**config.mk**
```make
export PLATFORM = ihp-sg13g2
export DESIGN_NAME = multicycle_ctrl
export DESIGN_NICKNAME = d
export VERILOG_FILES = /design/src/rtl/cpu_pkg.sv /design/src/rtl/op_decode.sv /design/src/rtl/multicycle_ctrl.sv
export SDC_FILE = /design/constraint.sdc
export NUM_CORES = 1
export LEC_CHECK = 0
export ABC_AREA = 1
export CORE_MARGIN = 18
export CORE_UTILIZATION = 40
export CTS_BUF_LIST = sg13g2_buf_2
export CTS_CLUSTER_SIZE = 6
export DETAILED_ROUTE_END_ITERATION = 6
export DONT_BUFFER_PORTS = 1
export HOLD_SLACK_MARGIN = 0.05
export PLACE_DENSITY = 0.62
export SLEW_MARGIN = 25
export SYNTH_ARGS = -nofsm -noshare
export SYNTH_HDL_FRONTEND = slang
export SYNTH_HIERARCHICAL = 1
export SYNTH_SLANG_ARGS = --single-unit
```
**constraint.sdc**
```tcl
create_clock -name CLK -period 2.1 [get_ports CLK]
set_input_delay 0.21 -clock CLK [delete_from_list [all_inputs] [get_ports CLK]]
set_output_delay 0.21 -clock CLK [all_outputs]
set_load 0.02 [all_outputs]
```
**src/rtl/cpu_pkg.sv**
```systemverilog
// Shared CPU definitions: opcodes, control FSM state encoding, ALU and next-PC select codes.
// Also defines the instruction-class flags produced by op_decode.
package cpu_pkg;

  localparam logic [5:0] OP_ADD  = 6'b000000;
  localparam logic [5:0] OP_SUB  = 6'b000001;
  localparam logic [5:0] OP_ADDI = 6'b000010;
  localparam logic [5:0] OP_OR   = 6'b010000;
  localparam logic [5:0] OP_AND  = 6'b010001;
  localparam logic [5:0] OP_ORI  = 6'b010010;
  localparam logic [5:0] OP_SLL  = 6'b011000;
  localparam logic [5:0] OP_SLT  = 6'b100110;
  localparam logic [5:0] OP_SW   = 6'b110000;
  localparam logic [5:0] OP_LW   = 6'b110001;
  localparam logic [5:0] OP_BEQ  = 6'b110100;
  localparam logic [5:0] OP_BNE  = 6'b110101;
  localparam logic [5:0] OP_J    = 6'b111000;
  localparam logic [5:0] OP_HALT = 6'b111111;

  // All eight 3-bit codes are taken by the working states, so HALT needs a fourth bit.
  typedef enum logic [3:0] {
    S_IF     = 4'b0000,
    S_ID     = 4'b0001,
    S_EXE_LS = 4'b0010,
    S_MEM    = 4'b0011,
    S_WB_L   = 4'b0100,
    S_EXE_B  = 4'b0101,
    S_EXE_A  = 4'b0110,
    S_WB_A   = 4'b0111,
    S_HALT   = 4'b1000
  } state_t;

  localparam logic [2:0] ALU_ADD = 3'b000;
  localparam logic [2:0] ALU_SUB = 3'b001;
  localparam logic [2:0] ALU_SLL = 3'b010;
  localparam logic [2:0] ALU_OR  = 3'b011;
  localparam logic [2:0] ALU_AND = 3'b100;
  localparam logic [2:0] ALU_SLT = 3'b110;

  localparam logic [1:0] PC_NEXT   = 2'b00;
  localparam logic [1:0] PC_BRANCH = 2'b01;
  localparam logic [1:0] PC_JUMP   = 2'b10;

  typedef struct packed {
    logic is_r;
    logic is_imm;
    logic is_branch;
    logic is_mem;
    logic is_jump;
    logic is_halt;
  } op_class_t;

  function automatic logic [2:0] alu_op_of(input logic [5:0] op);
    case (op)
      OP_SUB:        alu_op_of = ALU_SUB;
      OP_OR, OP_ORI: alu_op_of = ALU_OR;
      OP_AND:        alu_op_of = ALU_AND;
      OP_SLL:        alu_op_of = ALU_SLL;
      OP_SLT:        alu_op_of = ALU_SLT;
      default:       alu_op_of = ALU_ADD;
    endcase
  endfunction

endpackage

```
**src/rtl/op_decode.sv**
```systemverilog
// Combinational opcode classifier; an opcode matching no class is treated as a nop.
module op_decode
  import cpu_pkg::*;
(
  input  logic [5:0] op,
  output op_class_t  cls
);

  always_comb begin
    cls = '0;
    case (op)
      OP_ADD, OP_SUB, OP_OR, OP_AND, OP_SLL, OP_SLT: cls.is_r      = 1'b1;
      OP_ADDI, OP_ORI:                               cls.is_imm    = 1'b1;
      OP_BEQ, OP_BNE:                                cls.is_branch = 1'b1;
      OP_SW, OP_LW:                                  cls.is_mem    = 1'b1;
      OP_J:                                          cls.is_jump   = 1'b1;
      OP_HALT:                                       cls.is_halt   = 1'b1;
      default:                                       cls           = '0;
    endcase
  end

endmodule

```
**src/rtl/multicycle_ctrl.sv**
```systemverilog
// Multi-cycle CPU control FSM: sequences IF/ID/EXE/MEM/WB per instruction, drives all datapath
// enables and selects, and counts retired instructions (one per PCWre pulse).
module multicycle_ctrl
  import cpu_pkg::*;
#(
  parameter int CNT_W = 16
) (
  input  logic             CLK,
  input  logic             Reset,
  input  logic [5:0]       opcode,
  input  logic             zero,
  output logic             PCWre,
  output logic [1:0]       PCSrc,
  output logic             IRWre,
  output logic             RegWre,
  output logic             RegDst,
  output logic             ALUSrcA,
  output logic             ALUSrcB,
  output logic [2:0]       ALUOp,
  output logic             ExtSel,
  output logic             mRD,
  output logic             mWR,
  output logic             DBDataSrc,
  output logic             halted,
  output logic [CNT_W-1:0] inst_count
);

  state_t     state_q, state_d;
  logic [5:0] op_q;
  logic [5:0] dec_op;
  op_class_t  cls;
  logic       taken;

  // In ID the latched opcode is not yet available, so decode straight from the IR field.
  assign dec_op = (state_q == S_ID) ? opcode : op_q;

  op_decode u_op_decode (
    .op  (dec_op),
    .cls (cls)
  );

  assign taken = ((op_q == OP_BEQ) & zero) | ((op_q == OP_BNE) & ~zero);

  always_ff @(posedge CLK) begin
    if (Reset) begin
      state_q    <= S_IF;
      op_q       <= '0;
      inst_count <= '0;
    end else begin
      state_q <= state_d;
      if (state_q == S_ID) op_q <= opcode;
      if (PCWre) inst_count <= inst_count + CNT_W'(1);
    end
  end

  always_comb begin
    state_d   = state_q;
    PCWre     = 1'b0;
    PCSrc     = PC_NEXT;
    IRWre     = 1'b0;
    RegWre    = 1'b0;
    RegDst    = 1'b0;
    ALUSrcA   = 1'b0;
    ALUSrcB   = 1'b0;
    ALUOp     = ALU_ADD;
    ExtSel    = 1'b0;
    mRD       = 1'b0;
    mWR       = 1'b0;
    DBDataSrc = 1'b0;
    halted    = 1'b0;

    case (state_q)
      S_IF: begin
        IRWre   = 1'b1;
        state_d = S_ID;
      end

      S_ID: begin
        if (cls.is_jump) begin
          PCWre   = 1'b1;
          PCSrc   = PC_JUMP;
          state_d = S_IF;
        end else if (cls.is_halt) begin
          state_d = S_HALT;
        end else if (cls.is_branch) begin
          state_d = S_EXE_B;
        end else if (cls.is_mem) begin
          state_d = S_EXE_LS;
        end else if (cls.is_r | cls.is_imm) begin
          state_d = S_EXE_A;
        end else begin
          PCWre   = 1'b1;
          state_d = S_IF;
        end
      end

      // ALU controls stay up through WB_A so a datapath without an ALU output latch still sees a stable result.
      S_EXE_A, S_WB_A: begin
        ALUOp   = alu_op_of(op_q);
        ALUSrcA = (op_q == OP_SLL);
        ALUSrcB = cls.is_imm;
        ExtSel  = (op_q == OP_ADDI);
        if (state_q == S_EXE_A) begin
          state_d = S_WB_A;
        end else begin
          RegWre  = 1'b1;
          RegDst  = cls.is_r;
          PCWre   = 1'b1;
          state_d = S_IF;
        end
      end

      S_EXE_B: begin
        ALUOp   = ALU_SUB;
        ExtSel  = 1'b1;
        PCWre   = 1'b1;
        PCSrc   = taken ? PC_BRANCH : PC_NEXT;
        state_d = S_IF;
      end

      // Address computation is held through MEM and WB_L so the memory address is stable while mRD/mWR are up.
      S_EXE_LS, S_MEM, S_WB_L: begin
        ALUOp   = ALU_ADD;
        ALUSrcB = 1'b1;
        ExtSel  = 1'b1;
        if (state_q == S_EXE_LS) begin
          state_d = S_MEM;
        end else if (state_q == S_WB_L) begin
          RegWre    = 1'b1;
          DBDataSrc = 1'b1;
          mRD       = 1'b1;
          PCWre     = 1'b1;
          state_d   = S_IF;
        end else if (op_q == OP_LW) begin
          mRD     = 1'b1;
          state_d = S_WB_L;
        end else begin
          mWR     = (op_q == OP_SW);
          PCWre   = 1'b1;
          state_d = S_IF;
        end
      end

      S_HALT: begin
        halted  = 1'b1;
        state_d = S_HALT;
      end

      default: state_d = S_IF;
    endcase

    if (Reset) begin
      PCWre     = 1'b0;
      PCSrc     = PC_NEXT;
      IRWre     = 1'b0;
      RegWre    = 1'b0;
      RegDst    = 1'b0;
      ALUSrcA   = 1'b0;
      ALUSrcB   = 1'b0;
      ALUOp     = ALU_ADD;
      ExtSel    = 1'b0;
      mRD       = 1'b0;
      mWR       = 1'b0;
      DBDataSrc = 1'b0;
      halted    = 1'b0;
    end
  end

endmodule

```
==> flow_metrics.env, run 1 <==
export IMPL_layout_commonest_cell="buf_1"
export IMPL_number_of_library_cell_types_mapped_by_synthesis=27
export IMPL_buffers_added_on_ports=0
export IMPL_dp_final_hpwl_microns=5056
export IMPL_die_height_microns=127.0
export IMPL_drt_iter0_drc=124
export IMPL_via_count=1982
export IMPL_min_period_ps=2194
export IMPL_die_w_microns=127.0
export IMPL_post_synth_instance_area_sq_um=3313
export IMPL_pwr_share_seq_pct=39.7
export IMPL_internal_power_w=0.001268
export IMPL_seqCellArea_sq_um=1276
export IMPL_slew_viol_final=0
export IMPL_max_cap_violations=0
export IMPL_final_setup_tns_ps=-388.6
export IMPL_clock_sinks=26
export IMPL_synth_cells=261
export IMPL_tritoncts_clock_tree="built"
export IMPL_clk_pin_slew_ps=90
export IMPL_p_clk_share_pct=8.0
export IMPL_postSynthAreaPerCell_sq_um=12.69
export IMPL_overflow=0
export IMPL_cpLargestDelayFamily="buffers and inverters"
export IMPL_timing_critical_path_fanout_max=5
export IMPL_report_final_hold_viol_count=0
export IMPL_worst_endpoint_arrival_ps=2310
export IMPL_cp_end_kind="flop"
export IMPL_standard_cell_core_area_sq_um=7887
export IMPL_timing_final_setup_violations=11
export IMPL_n_tap_cell=0
export IMPL_via_per_inst=5.415
export IMPL_rsz0062_at_grt="true"
export IMPL_initial_core_util_pct=42.01
export IMPL_combinationalPowerShare_pct=52.3
export IMPL_initial_antenna_violation_count=0
export IMPL_result_of_the_run="finished, violations left"
export IMPL_cts_inserted_buffers=5
export IMPL_max_fanout_violation_count=0
export IMPL_synth_seq_cells=26
export IMPL_final_fill_count=467
export IMPL_powerDensity_nw_per_um2=458.9
export IMPL_worstMarginPinSlew_ps=518.9
export IMPL_grt_pass1_wl_microns=11070
export IMPL_gp_congestion=0.5130
export IMPL_crit_path_max_incr_delay_ps=220
export IMPL_peakVddDrop_mv=4.506
export IMPL_hold_path_class="primary input to flop"
export IMPL_cts_htree_levels=2
export IMPL_ant_nets=0
export IMPL_critPathLaunchType="flop"
export IMPL_synth_yosys_warnings=4
export IMPL_worst_path_max_delay_cell="dfrbpq_2"
export IMPL_post_route_cells_drive_above_1_share_pct=20.22
export IMPL_power_switching_w=0.0007078
export IMPL_slew_headroom_pct=79.30
export IMPL_final_period_utilization_pct=104.5
export IMPL_dieArea_sq_um=16130
export IMPL_multi_input_area_sq_um=1778
export IMPL_clockBufferDepth=2
export IMPL_mostFrequentLayoutCells="buf_1, inv_1, nor2_1"
export IMPL_num_rows=23
export IMPL_grt_start_max_net_pins=21
export IMPL_power_switching_share_pct=35.81
export IMPL_insertion_delay_ps=220
export IMPL_route_detailed_drc=0
export IMPL_fmax_mhz=455.7
export IMPL_design_final_nets=375
export IMPL_critPathRequiredTime_ps=2210
export IMPL_final_hold_worst_slack_ps=178.9
export IMPL_io_pin_count=41
export IMPL_worst_path_most_repeated_cell="buf_1"
export IMPL_avgRoutedWirePerCell_microns=22.26
export IMPL_ctsRootBufferMaster="buf_2"
export IMPL_synth_seq_area_share_pct=38.45
export IMPL_detailed_routing_iteration_count_for_the_pre_antenna_repair_pass=4
export IMPL_area_growth_pct=30.01
export IMPL_vias_in_the_first_global_route=1765
export IMPL_timing_final_ws_setup_ps=-94.20
export IMPL_grt_usage_pct=6.239
export IMPL_num_antenna_cells=0
export IMPL_critical_path_buf_inv_count=21
export IMPL_failed_checks="setup timing"
export IMPL_criticalPathCategory="flop to flop"
export IMPL_postRouteWirelength_microns=8146
export IMPL_leakagePower_nw=241.2
export IMPL_fin_skew_ps=18.66
==> registers in the layout, summed over array words and instances, names as in the netlist <==
name / cells
op_q: 6
inst_count: 16
state_q: 4
==> stage by stage <==
step | std cells | setup slack [ps] | area, sq um | total power [W] | util, %
2_1_floorplan | 286 | 92.88 | 3495 | 0.001227 | -
3_3_place_gp | 291 | 97.41 | 3549 | 0.001350 | 45.00
3_5_place_dp | 291 | 32.79 | 3549 | 0.001356 | 45.00
4_1_cts | 330 | 8.871 | 3921 | 0.001713 | 49.71
5_1_grt | 366 | -272.0 | 4307 | 0.002104 | 54.61
6_report | 366 | -94.20 | 4307 | 0.001976 | 54.61
==> worst paths after layout <==
kind | from | end | slack [ps] | depth (start not counted)
worst min-delay path | opcode[5] | op_q[5]$_SDFF_PP0_ | 180 | 3
worst max register to register | state_q[0]$_SDFF_PP0_ | op_q[3]$_SDFF_PP0_ | -90 | 26
worst max-delay path | state_q[0]$_SDFF_PP0_ | op_q[3]$_SDFF_PP0_ | -90 | 26
worst min register to register | inst_count[7]$_SDFFE_PP0P_ | inst_count[7]$_SDFFE_PP0P_ | 400 | 2
==> power groups by stage <==
stage / combinational [W] / sequential (W) / clock, W
finish: 0.00103 / 0.000784 / 0.000158
global route: 0.00114 / 0.000788 / 0.000181
CTS: 0.000765 / 0.000784 / 0.000164
detailed placement: 0.000556 / 0.000799 / 0
global placement: 0.000552 / 0.000799 / 0
floorplan: 0.000431 / 0.000796 / 0
==> worst min-delay path, cell delays in order <==
cell	delay, ps
nor2_2	40
a21o_1	90
nor2_1	40
==> synth_stat cells <==
master	instances	area share [%]
a21o_1	6	2.3
a21oi_1	23	6.3
a221oi_1	2	0.88
a22oi_1	2	0.65
and2_1	2	0.55
and3_1	3	1.2
buf_1	4	0.88
dfrbpq_1	26	38
inv_1	39	6.4
inv_2	6	1.3
inv_4	3	0.99
nand2_1	29	6.4
nand2_2	7	2.3
nand2b_1	2	0.55
nand3_1	14	3.8
nand4_1	5	1.6
nor2_1	33	7.2
nor2_2	12	3.9
nor2b_1	5	1.4
nor2b_2	2	0.77
nor3_1	11	3.0
nor3_2	6	3.0
nor4_1	4	1.3
o21ai_1	9	2.5
tiehi	1	0.22
xnor2_1	3	1.3
xor2_1	2	0.88
==> timing repair <==
item | in CTS | in global routing
setup endpoints to repair | 2 | 18
pin swaps | 5 | 14
hold endpoints to repair | 7 | 6
setup buffers | 29 | 43
gates resized for setup | 12 | 27
hold buffers | 3 | 2
==> kinds of logic after synthesis <==
family | Yosys count | synth area share (%)
other | 1 | 0.2191
AND/OR/NAND/NOR | 135 | 36.97
flip-flops | 26 | 38.45
AO/OA/AOI/OAI | 42 | 12.59
buffers and inverters | 52 | 9.584
XOR/XNOR | 5 | 2.191
==> routing by layer <==
layer	track usage, %	routed length (microns)	up-vias
Metal1	-	-	1046
Metal2	16.49	4356	856
Metal3	9.347	3266	77
Metal4	0	516	3
Metal5	0	6	-
==> cell type report <==
type,count,share of cell area [%]
clock buffer,5,1.053
clock inverter,2,0.2527
sequential,26,29.61
timing repair buffer,77,16.13
tie,26,4.381
inverter,48,7.287
multi-input combinational,182,41.28
Power figures use the tool's default switching activity.
==> run 2, diff against run 1 <==
--- a/config.mk
+++ b/config.mk
@@ -19,3 +19,4 @@
 export SYNTH_HDL_FRONTEND = slang
 export SYNTH_HIERARCHICAL = 1
 export SYNTH_SLANG_ARGS = --single-unit
+export TNS_END_PERCENT = 30
==> run 2 against run 1 <==
Net effect: the run still ends with setup timing unresolved; non-clock buffer count stayed put; sequential cell count is the same; wire length about the same; register-to-register slack hardly changed; clock power hardly changed; sequential share of layout area is 0.13 points higher; critical path depth is 2 lower.
==> flow_metrics.env, run 2 (same netlist as run 1, synthesis figures left out) <==
export IMPL_result_of_the_run="finished, violations left"
export IMPL_failed_checks="setup timing"
export IMPL_die_height_microns=127.0
export IMPL_max_flop_register="inst_count"
export IMPL_critical_path_depth=24
export IMPL_critPathLaunch="state_q[2]$_SDFF_PP0_"
export IMPL_dieArea_sq_um=16130
export IMPL_post_place_ws_ps=32.79
export IMPL_criticalPathCategory="flop to flop"
export IMPL_cp_end_kind="flop"
export IMPL_critPathLaunchType="flop"
export IMPL_largest_register_ffs=16
export IMPL_area_growth_pct=29.46
export IMPL_grt_pass1_wl_microns=11070
export IMPL_worst_path_most_repeated_cell="buf_1"
export IMPL_route_metal3_wl_microns=3256
export IMPL_insertion_delay_ps=220
export IMPL_r2r_end="state_q[1]$_SDFF_PP0_"
export IMPL_cpLargestDelayFamily="buffers and inverters"
export IMPL_n_tap_cell=0
export IMPL_worst_path_max_delay_cell="dfrbpq_1"
export IMPL_cts_htree_levels=2
export IMPL_max_cap_violations=0
export IMPL_num_antenna_cells=0
export IMPL_report_final_hold_viol_count=0
export IMPL_wl_metal4_microns=467
export IMPL_standard_cell_core_area_sq_um=7887
export IMPL_route_detailed_drc=0
export IMPL_power_total_w=0.001980
export IMPL_ant_nets=0
export IMPL_num_rows=23
export IMPL_timing_final_setup_violations=13
export IMPL_grt_usage_pct=6.239
export IMPL_slew_headroom_pct=79.05
export IMPL_critPathRequiredTime_ps=2180
export IMPL_buffers_added_on_ports=0
export IMPL_timing_final_ws_setup_ps=-90.00
export IMPL_cts_inserted_buffers=5
export IMPL_io_pin_count=41
export IMPL_final_period_utilization_pct=104.3
export IMPL_source_of_the_worst_register_to_register_timing_path="state_q[2]$_SDFF_PP0_"
export IMPL_overflow=0
export IMPL_powerDensity_nw_per_um2=461.6
export IMPL_timing_critical_path_fanout_max=5
export IMPL_detailed_routing_iteration_count_for_the_pre_antenna_repair_pass=4
export IMPL_initial_core_util_pct=42.01
export IMPL_vias_in_the_first_global_route=1765
export IMPL_crit_path_end="state_q[1]$_SDFF_PP0_"
export IMPL_rr_worst_depth=24
export IMPL_crit_path_max_incr_delay_ps=220
export IMPL_gp_congestion=0.5130
export IMPL_rsz0062_at_grt="true"
export IMPL_via_per_inst=5.478
export IMPL_reg_top3="inst_count (16), op_q (6), state_q (4)"
export IMPL_min_period_ps=2190
export IMPL_slew_viol_final=0
export IMPL_numPlacedInstances=291
export IMPL_drt_iter0_drc=125
export IMPL_clk_pin_slew_ps=90
export IMPL_post_layout_nonfiller_instances=366
export IMPL_r2r_setup_slack_ps=-90
export IMPL_via_count=2005
export IMPL_wirelength_metal2_microns=4385
export IMPL_design_final_nets=375
export IMPL_postRouteWirelength_microns=8142
export IMPL_mostFrequentLayoutCells="buf_1, inv_1, nor2_1"
export IMPL_max_fanout_violation_count=0
export IMPL_tritoncts_clock_tree="built"
export IMPL_clock_sinks=26
export IMPL_worst_endpoint_arrival_ps=2270
export IMPL_die_w_microns=127.0
export IMPL_fmax_mhz=456.6
export IMPL_avgRoutedWirePerCell_microns=22.25
export IMPL_final_setup_tns_ps=-391.6
export IMPL_clockBufferDepth=2
export IMPL_grt_start_max_net_pins=21
export IMPL_layout_commonest_cell="buf_1"
export IMPL_leakagePower_nw=240.4
export IMPL_post_route_cells_drive_above_1_share_pct=19.95
export IMPL_crit_path_cell_trace="nor2_2 > nand2_2 > buf_8 > nor2_2 > a21o_1 > inv_4 > buf_2 > nor2_2 > nand2_2 > nor2_2 > nand2_2 > nand2_2 > nor2_2 > nand2b_1 > buf_1 > buf_1 > buf_1 > buf_1 > buf_1 > buf_2 > buf_1 > buf_1 > nand3_1 > a21oi_1"
export IMPL_peakVddDrop_mv=4.853
export IMPL_hold_path_class="primary input to flop"
export IMPL_fin_skew_ps=18.41
export IMPL_ctsRootBufferMaster="buf_2"
export IMPL_critical_path_buf_inv_count=11
export IMPL_dp_final_hpwl_microns=5056
export IMPL_worstMarginPinSlew_ps=525.2
export IMPL_initial_antenna_violation_count=0
-- run 2: cell types whose count changed in the layout (fill, tap and decap cells not counted) --
cell     previous run  this run
buf_8               5         4
nand2_1            24        25
nand2_2            12        11
buf_2              10        11
-- run 2: how the worst min path moves through the flow --
| stage | start | end | depth (start not counted) |
|---|---|---|---|
| after floorplan | state_q[3]$_SDFF_PP0_ | state_q[3]$_SDFF_PP0_ | 2 |
| after global placement | Reset | inst_count[13]$_SDFFE_PP0P_ | 1 |
| after detailed placement | Reset | inst_count[15]$_SDFFE_PP0P_ | 1 |
| after CTS | Reset | op_q[1]$_SDFF_PP0_ | 1 |
| after global routing | opcode[5] | op_q[5]$_SDFF_PP0_ | 3 |
| final | opcode[5] | op_q[5]$_SDFF_PP0_ | 3 |
-- run 2: timing repair --
action	CTS	global route
resized for setup	12	25
setup buffers	29	41
hold buffers	3	2
pin swaps	5	13
gates cloned	0	0
endpoints found under the hold margin	7	6
setup endpoints to repair	2	18
-- run 2: per-stage QoR --
step	hold WS (ps)	instance area (sq um)	util (%)
6_report	177.0	4289	54.38
5_1_grt	159.5	4289	54.38
4_1_cts	52.09	3921	49.71
3_5_place_dp	279.6	3549	45.00
3_3_place_gp	277.1	3549	45.00
2_1_floorplan	345.2	3495	-
-- run 2: where the power goes --
group	total, W	switching [W]	internal, W
Clock	0.000157	0.000106	0.0000510
Combinational	0.00104	0.000564	0.000473
Sequential	0.000786	0.0000439	0.000742
-- run 2: final cells by class --
class,count,area [sq um]
Clock buffer,5,45.36
Clock inverter,2,10.89
Fill cell,470,3598
Inverter,48,313.9
Multi-Input combinational cell,182,1774
Sequential cell,26,1276
Tie cell,26,188.7
Timing Repair Buffer,77,680.4
-- run 2: per-layer routing --
layer | up-vias | share of wire (%) | track usage (%)
Metal1 | 1044 | - | -
Metal2 | 881 | 54 | 16.49
Metal3 | 78 | 40 | 9.347
Metal4 | 2 | 5.7 | 0
Metal5 | - | 0.41 | 0
-- run 2: worst reg2reg max path, stage by stage (launching register included) --
cell      delay (ps)
dfrbpq_1         220
nor2_2            90
nand2_2          140
buf_8            120
nor2_2            50
a21o_1           110
inv_4             50
buf_2             80
nor2_2            60
nand2_2           70
nor2_2            70
nand2_2           50
nand2_2           50
nor2_2            40
nand2b_1          60
buf_1             80
buf_1             70
buf_1             70
buf_1             80
buf_1             80
buf_2             80
buf_1             70
buf_1             70
nand3_1          110
a21oi_1          100
==> run 3, diff against run 2 <==
--- a/config.mk
+++ b/config.mk
@@ -6,14 +6,16 @@
 export NUM_CORES = 1
 export LEC_CHECK = 0
 export ABC_AREA = 1
+export CELL_PAD_IN_SITES_DETAIL_PLACEMENT = 0
+export CELL_PAD_IN_SITES_GLOBAL_PLACEMENT = 2
 export CORE_MARGIN = 18
-export CORE_UTILIZATION = 40
+export CORE_UTILIZATION = 35
 export CTS_BUF_LIST = sg13g2_buf_2
 export CTS_CLUSTER_SIZE = 6
 export DETAILED_ROUTE_END_ITERATION = 6
 export DONT_BUFFER_PORTS = 1
 export HOLD_SLACK_MARGIN = 0.05
-export PLACE_DENSITY = 0.62
+export PLACE_DENSITY = 0.84
 export SLEW_MARGIN = 25
 export SYNTH_ARGS = -nofsm -noshare
 export SYNTH_HDL_FRONTEND = slang
==> run 3 against run 2 <==
Net effect: the flow finishes with violations (fanout limit, setup timing); register-to-register slack better by 80 ps; critical endpoint is now PCWre; clock-buffer cell count stayed put; cell count is 8.2% lower; sequential share of layout area is 1.0 points higher; highest routed layer unchanged.
==> flow_metrics.env, run 3 (same netlist as run 1, synthesis figures left out) <==
export IMPL_avgRoutedWirePerCell_microns=22.40
export IMPL_overflow=0
export IMPL_mostFrequentLayoutCells="inv_1, buf_1, nor2_1"
export IMPL_post_route_cells_drive_above_1_share_pct=22.02
export IMPL_initial_core_util_pct=36.16
export IMPL_worst_endpoint_arrival_ps=1920
export IMPL_slew_viol_final=0
export IMPL_timing_final_ws_setup_ps=-32.94
export IMPL_max_fanout_violation_count=1
export IMPL_min_period_ps=2133
export IMPL_timing_final_setup_violations=2
export IMPL_final_fill_count=586
export IMPL_hold_path_class="primary input to flop"
export IMPL_initial_antenna_violation_count=0
export IMPL_result_of_the_run="finished, violations left"
export IMPL_detailed_routing_iteration_count_for_the_pre_antenna_repair_pass=4
export IMPL_numPlacedInstances=291
export IMPL_n_tap_cell=0
export IMPL_reg_top3="inst_count (16), op_q (6), state_q (4)"
export IMPL_clk_pin_slew_ps=80
export IMPL_die_height_microns=133.3
export IMPL_buffers_added_on_ports=0
export IMPL_ant_nets=0
export IMPL_criticalPathCategory="flop to primary output"
export IMPL_insertion_delay_ps=210
export IMPL_layout_commonest_cell="inv_1"
export IMPL_critPathLaunchType="flop"
export IMPL_route_detailed_drc=0
export IMPL_io_pin_count=41
export IMPL_cts_htree_levels=2
export IMPL_gp_congestion=0.4878
export IMPL_via_count=1883
export IMPL_grt_start_max_net_pins=22
export IMPL_peakVddDrop_mv=3.975
export IMPL_clock_sinks=26
export IMPL_final_period_utilization_pct=101.6
export IMPL_die_w_microns=133.3
export IMPL_fin_skew_ps=6.388
export IMPL_post_layout_nonfiller_instances=336
export IMPL_max_cap_violations=0
export IMPL_fmax_mhz=468.8
export IMPL_report_final_hold_viol_count=0
export IMPL_grt_usage_pct=5.600
export IMPL_worstMarginPinSlew_ps=536.3
export IMPL_max_flop_register="inst_count"
export IMPL_slew_headroom_pct=78.61
export IMPL_wl_metal4_microns=387
export IMPL_critPathRequiredTime_ps=1890
export IMPL_grt_pass1_wl_microns=11020
export IMPL_postRouteWirelength_microns=7527
export IMPL_largest_register_ffs=16
export IMPL_rsz0062_at_grt="true"
export IMPL_via_per_inst=5.604
export IMPL_area_growth_pct=25.19
export IMPL_standard_cell_core_area_sq_um=9163
export IMPL_num_antenna_cells=0
export IMPL_vias_in_the_first_global_route=1769
export IMPL_drt_iter0_drc=124
export IMPL_cts_inserted_buffers=5
export IMPL_num_rows=25
export IMPL_finish_utilization_pct=45.27
export IMPL_power_total_w=0.001999
export IMPL_dp_final_hpwl_microns=5335
export IMPL_route_metal3_wl_microns=3174
export IMPL_dieArea_sq_um=17770
export IMPL_design_final_nets=345
export IMPL_leakagePower_nw=328.2
export IMPL_ctsRootBufferMaster="buf_2"
export IMPL_final_hold_worst_slack_ps=191.9
export IMPL_timing_critical_path_fanout_max=8
export IMPL_failed_checks="fanout limit, setup timing"
export IMPL_hold_path_startpoint="opcode[5]"
export IMPL_wirelength_metal2_microns=3952
export IMPL_post_place_ws_ps=-5.516
export IMPL_critPathLaunch="state_q[0]$_SDFF_PP0_"
export IMPL_clockBufferDepth=2
export IMPL_tritoncts_clock_tree="built"
export IMPL_cp_end_kind="primary output"
export IMPL_source_of_the_worst_register_to_register_timing_path="state_q[0]$_SDFF_PP0_"
export IMPL_powerDensity_nw_per_um2=482.0
run 3: final timing paths:
check | to | slack (ps) | cells past startpoint
worst max-delay path | PCWre | -30 | 22
worst max register to register | inst_count[10]$_SDFFE_PP0P_ | -10 | 24
worst min-delay path | op_q[5]$_SDFF_PP0_ | 190 | 3
worst min register to register | inst_count[7]$_SDFFE_PP0P_ | 400 | 2
run 3: through the flow:
| stage | instance area [sq um] | setup TNS, ps |
|---|---|---|
| final | 4148 | -41.01 |
| after global placement | 3551 | 0 |
| after CTS | 3850 | 0 |
| after floorplan | 3495 | 0 |
| after global routing | 4148 | -2028 |
| after detailed placement | 3551 | -5.516 |
run 3: critical path, cell delays in order, from the launching register on:
cell and delay (ps):
dfrbpq_2 220, inv_4 30, nor2_2 70, nand2_2 110, buf_8 110, nor2_2 40, a21o_1 110, inv_4 60
inv_4 30, nor2_2 30, nand2_2 30, nor2b_2 30, nor2_2 70, nand2_2 70, nor2_2 80, nand2b_2 60
buf_1 80, nor3_2 80, a22oi_1 140, nand2_2 70, nand2_2 80, inv_4 40, buf_8 70
run 3: timing repair:
action,4_1_cts,5_1_grt
pin swaps,3,8
setup buffers,21,18
endpoints found under the hold margin,8,9
setup endpoints to repair,4,18
gates resized for setup,13,26
hold buffers,2,1
run 3: area by class of cell:
type                            count  area (sq um)  area share, %
Inverter                           48         313.9          7.568
Clock buffer                        5         45.36          1.094
Timing Repair Buffer               47         535.2          12.90
Clock inverter                      2         10.89         0.2625
Multi-Input combinational cell    182          1778          42.87
Sequential cell                    26          1276          30.75
Tie cell                           26         188.7          4.549
run 3: metal layers:
layer | global-route usage (%) | part of all wire, %
Metal2 | 14.21 | 53
Metal3 | 8.601 | 42
Metal4 | 0.3200 | 5.1
Metal5 | 0 | 0.17
run 3: where the power goes:
group | total [W] | switching, W | internal (W)
sequential | 0.000786 | 0.0000445 | 0.000741
clock | 0.000159 | 0.000107 | 0.0000510
combinational | 0.00105 | 0.000510 | 0.000545
total | 0.00200 | 0.000662 | 0.00134
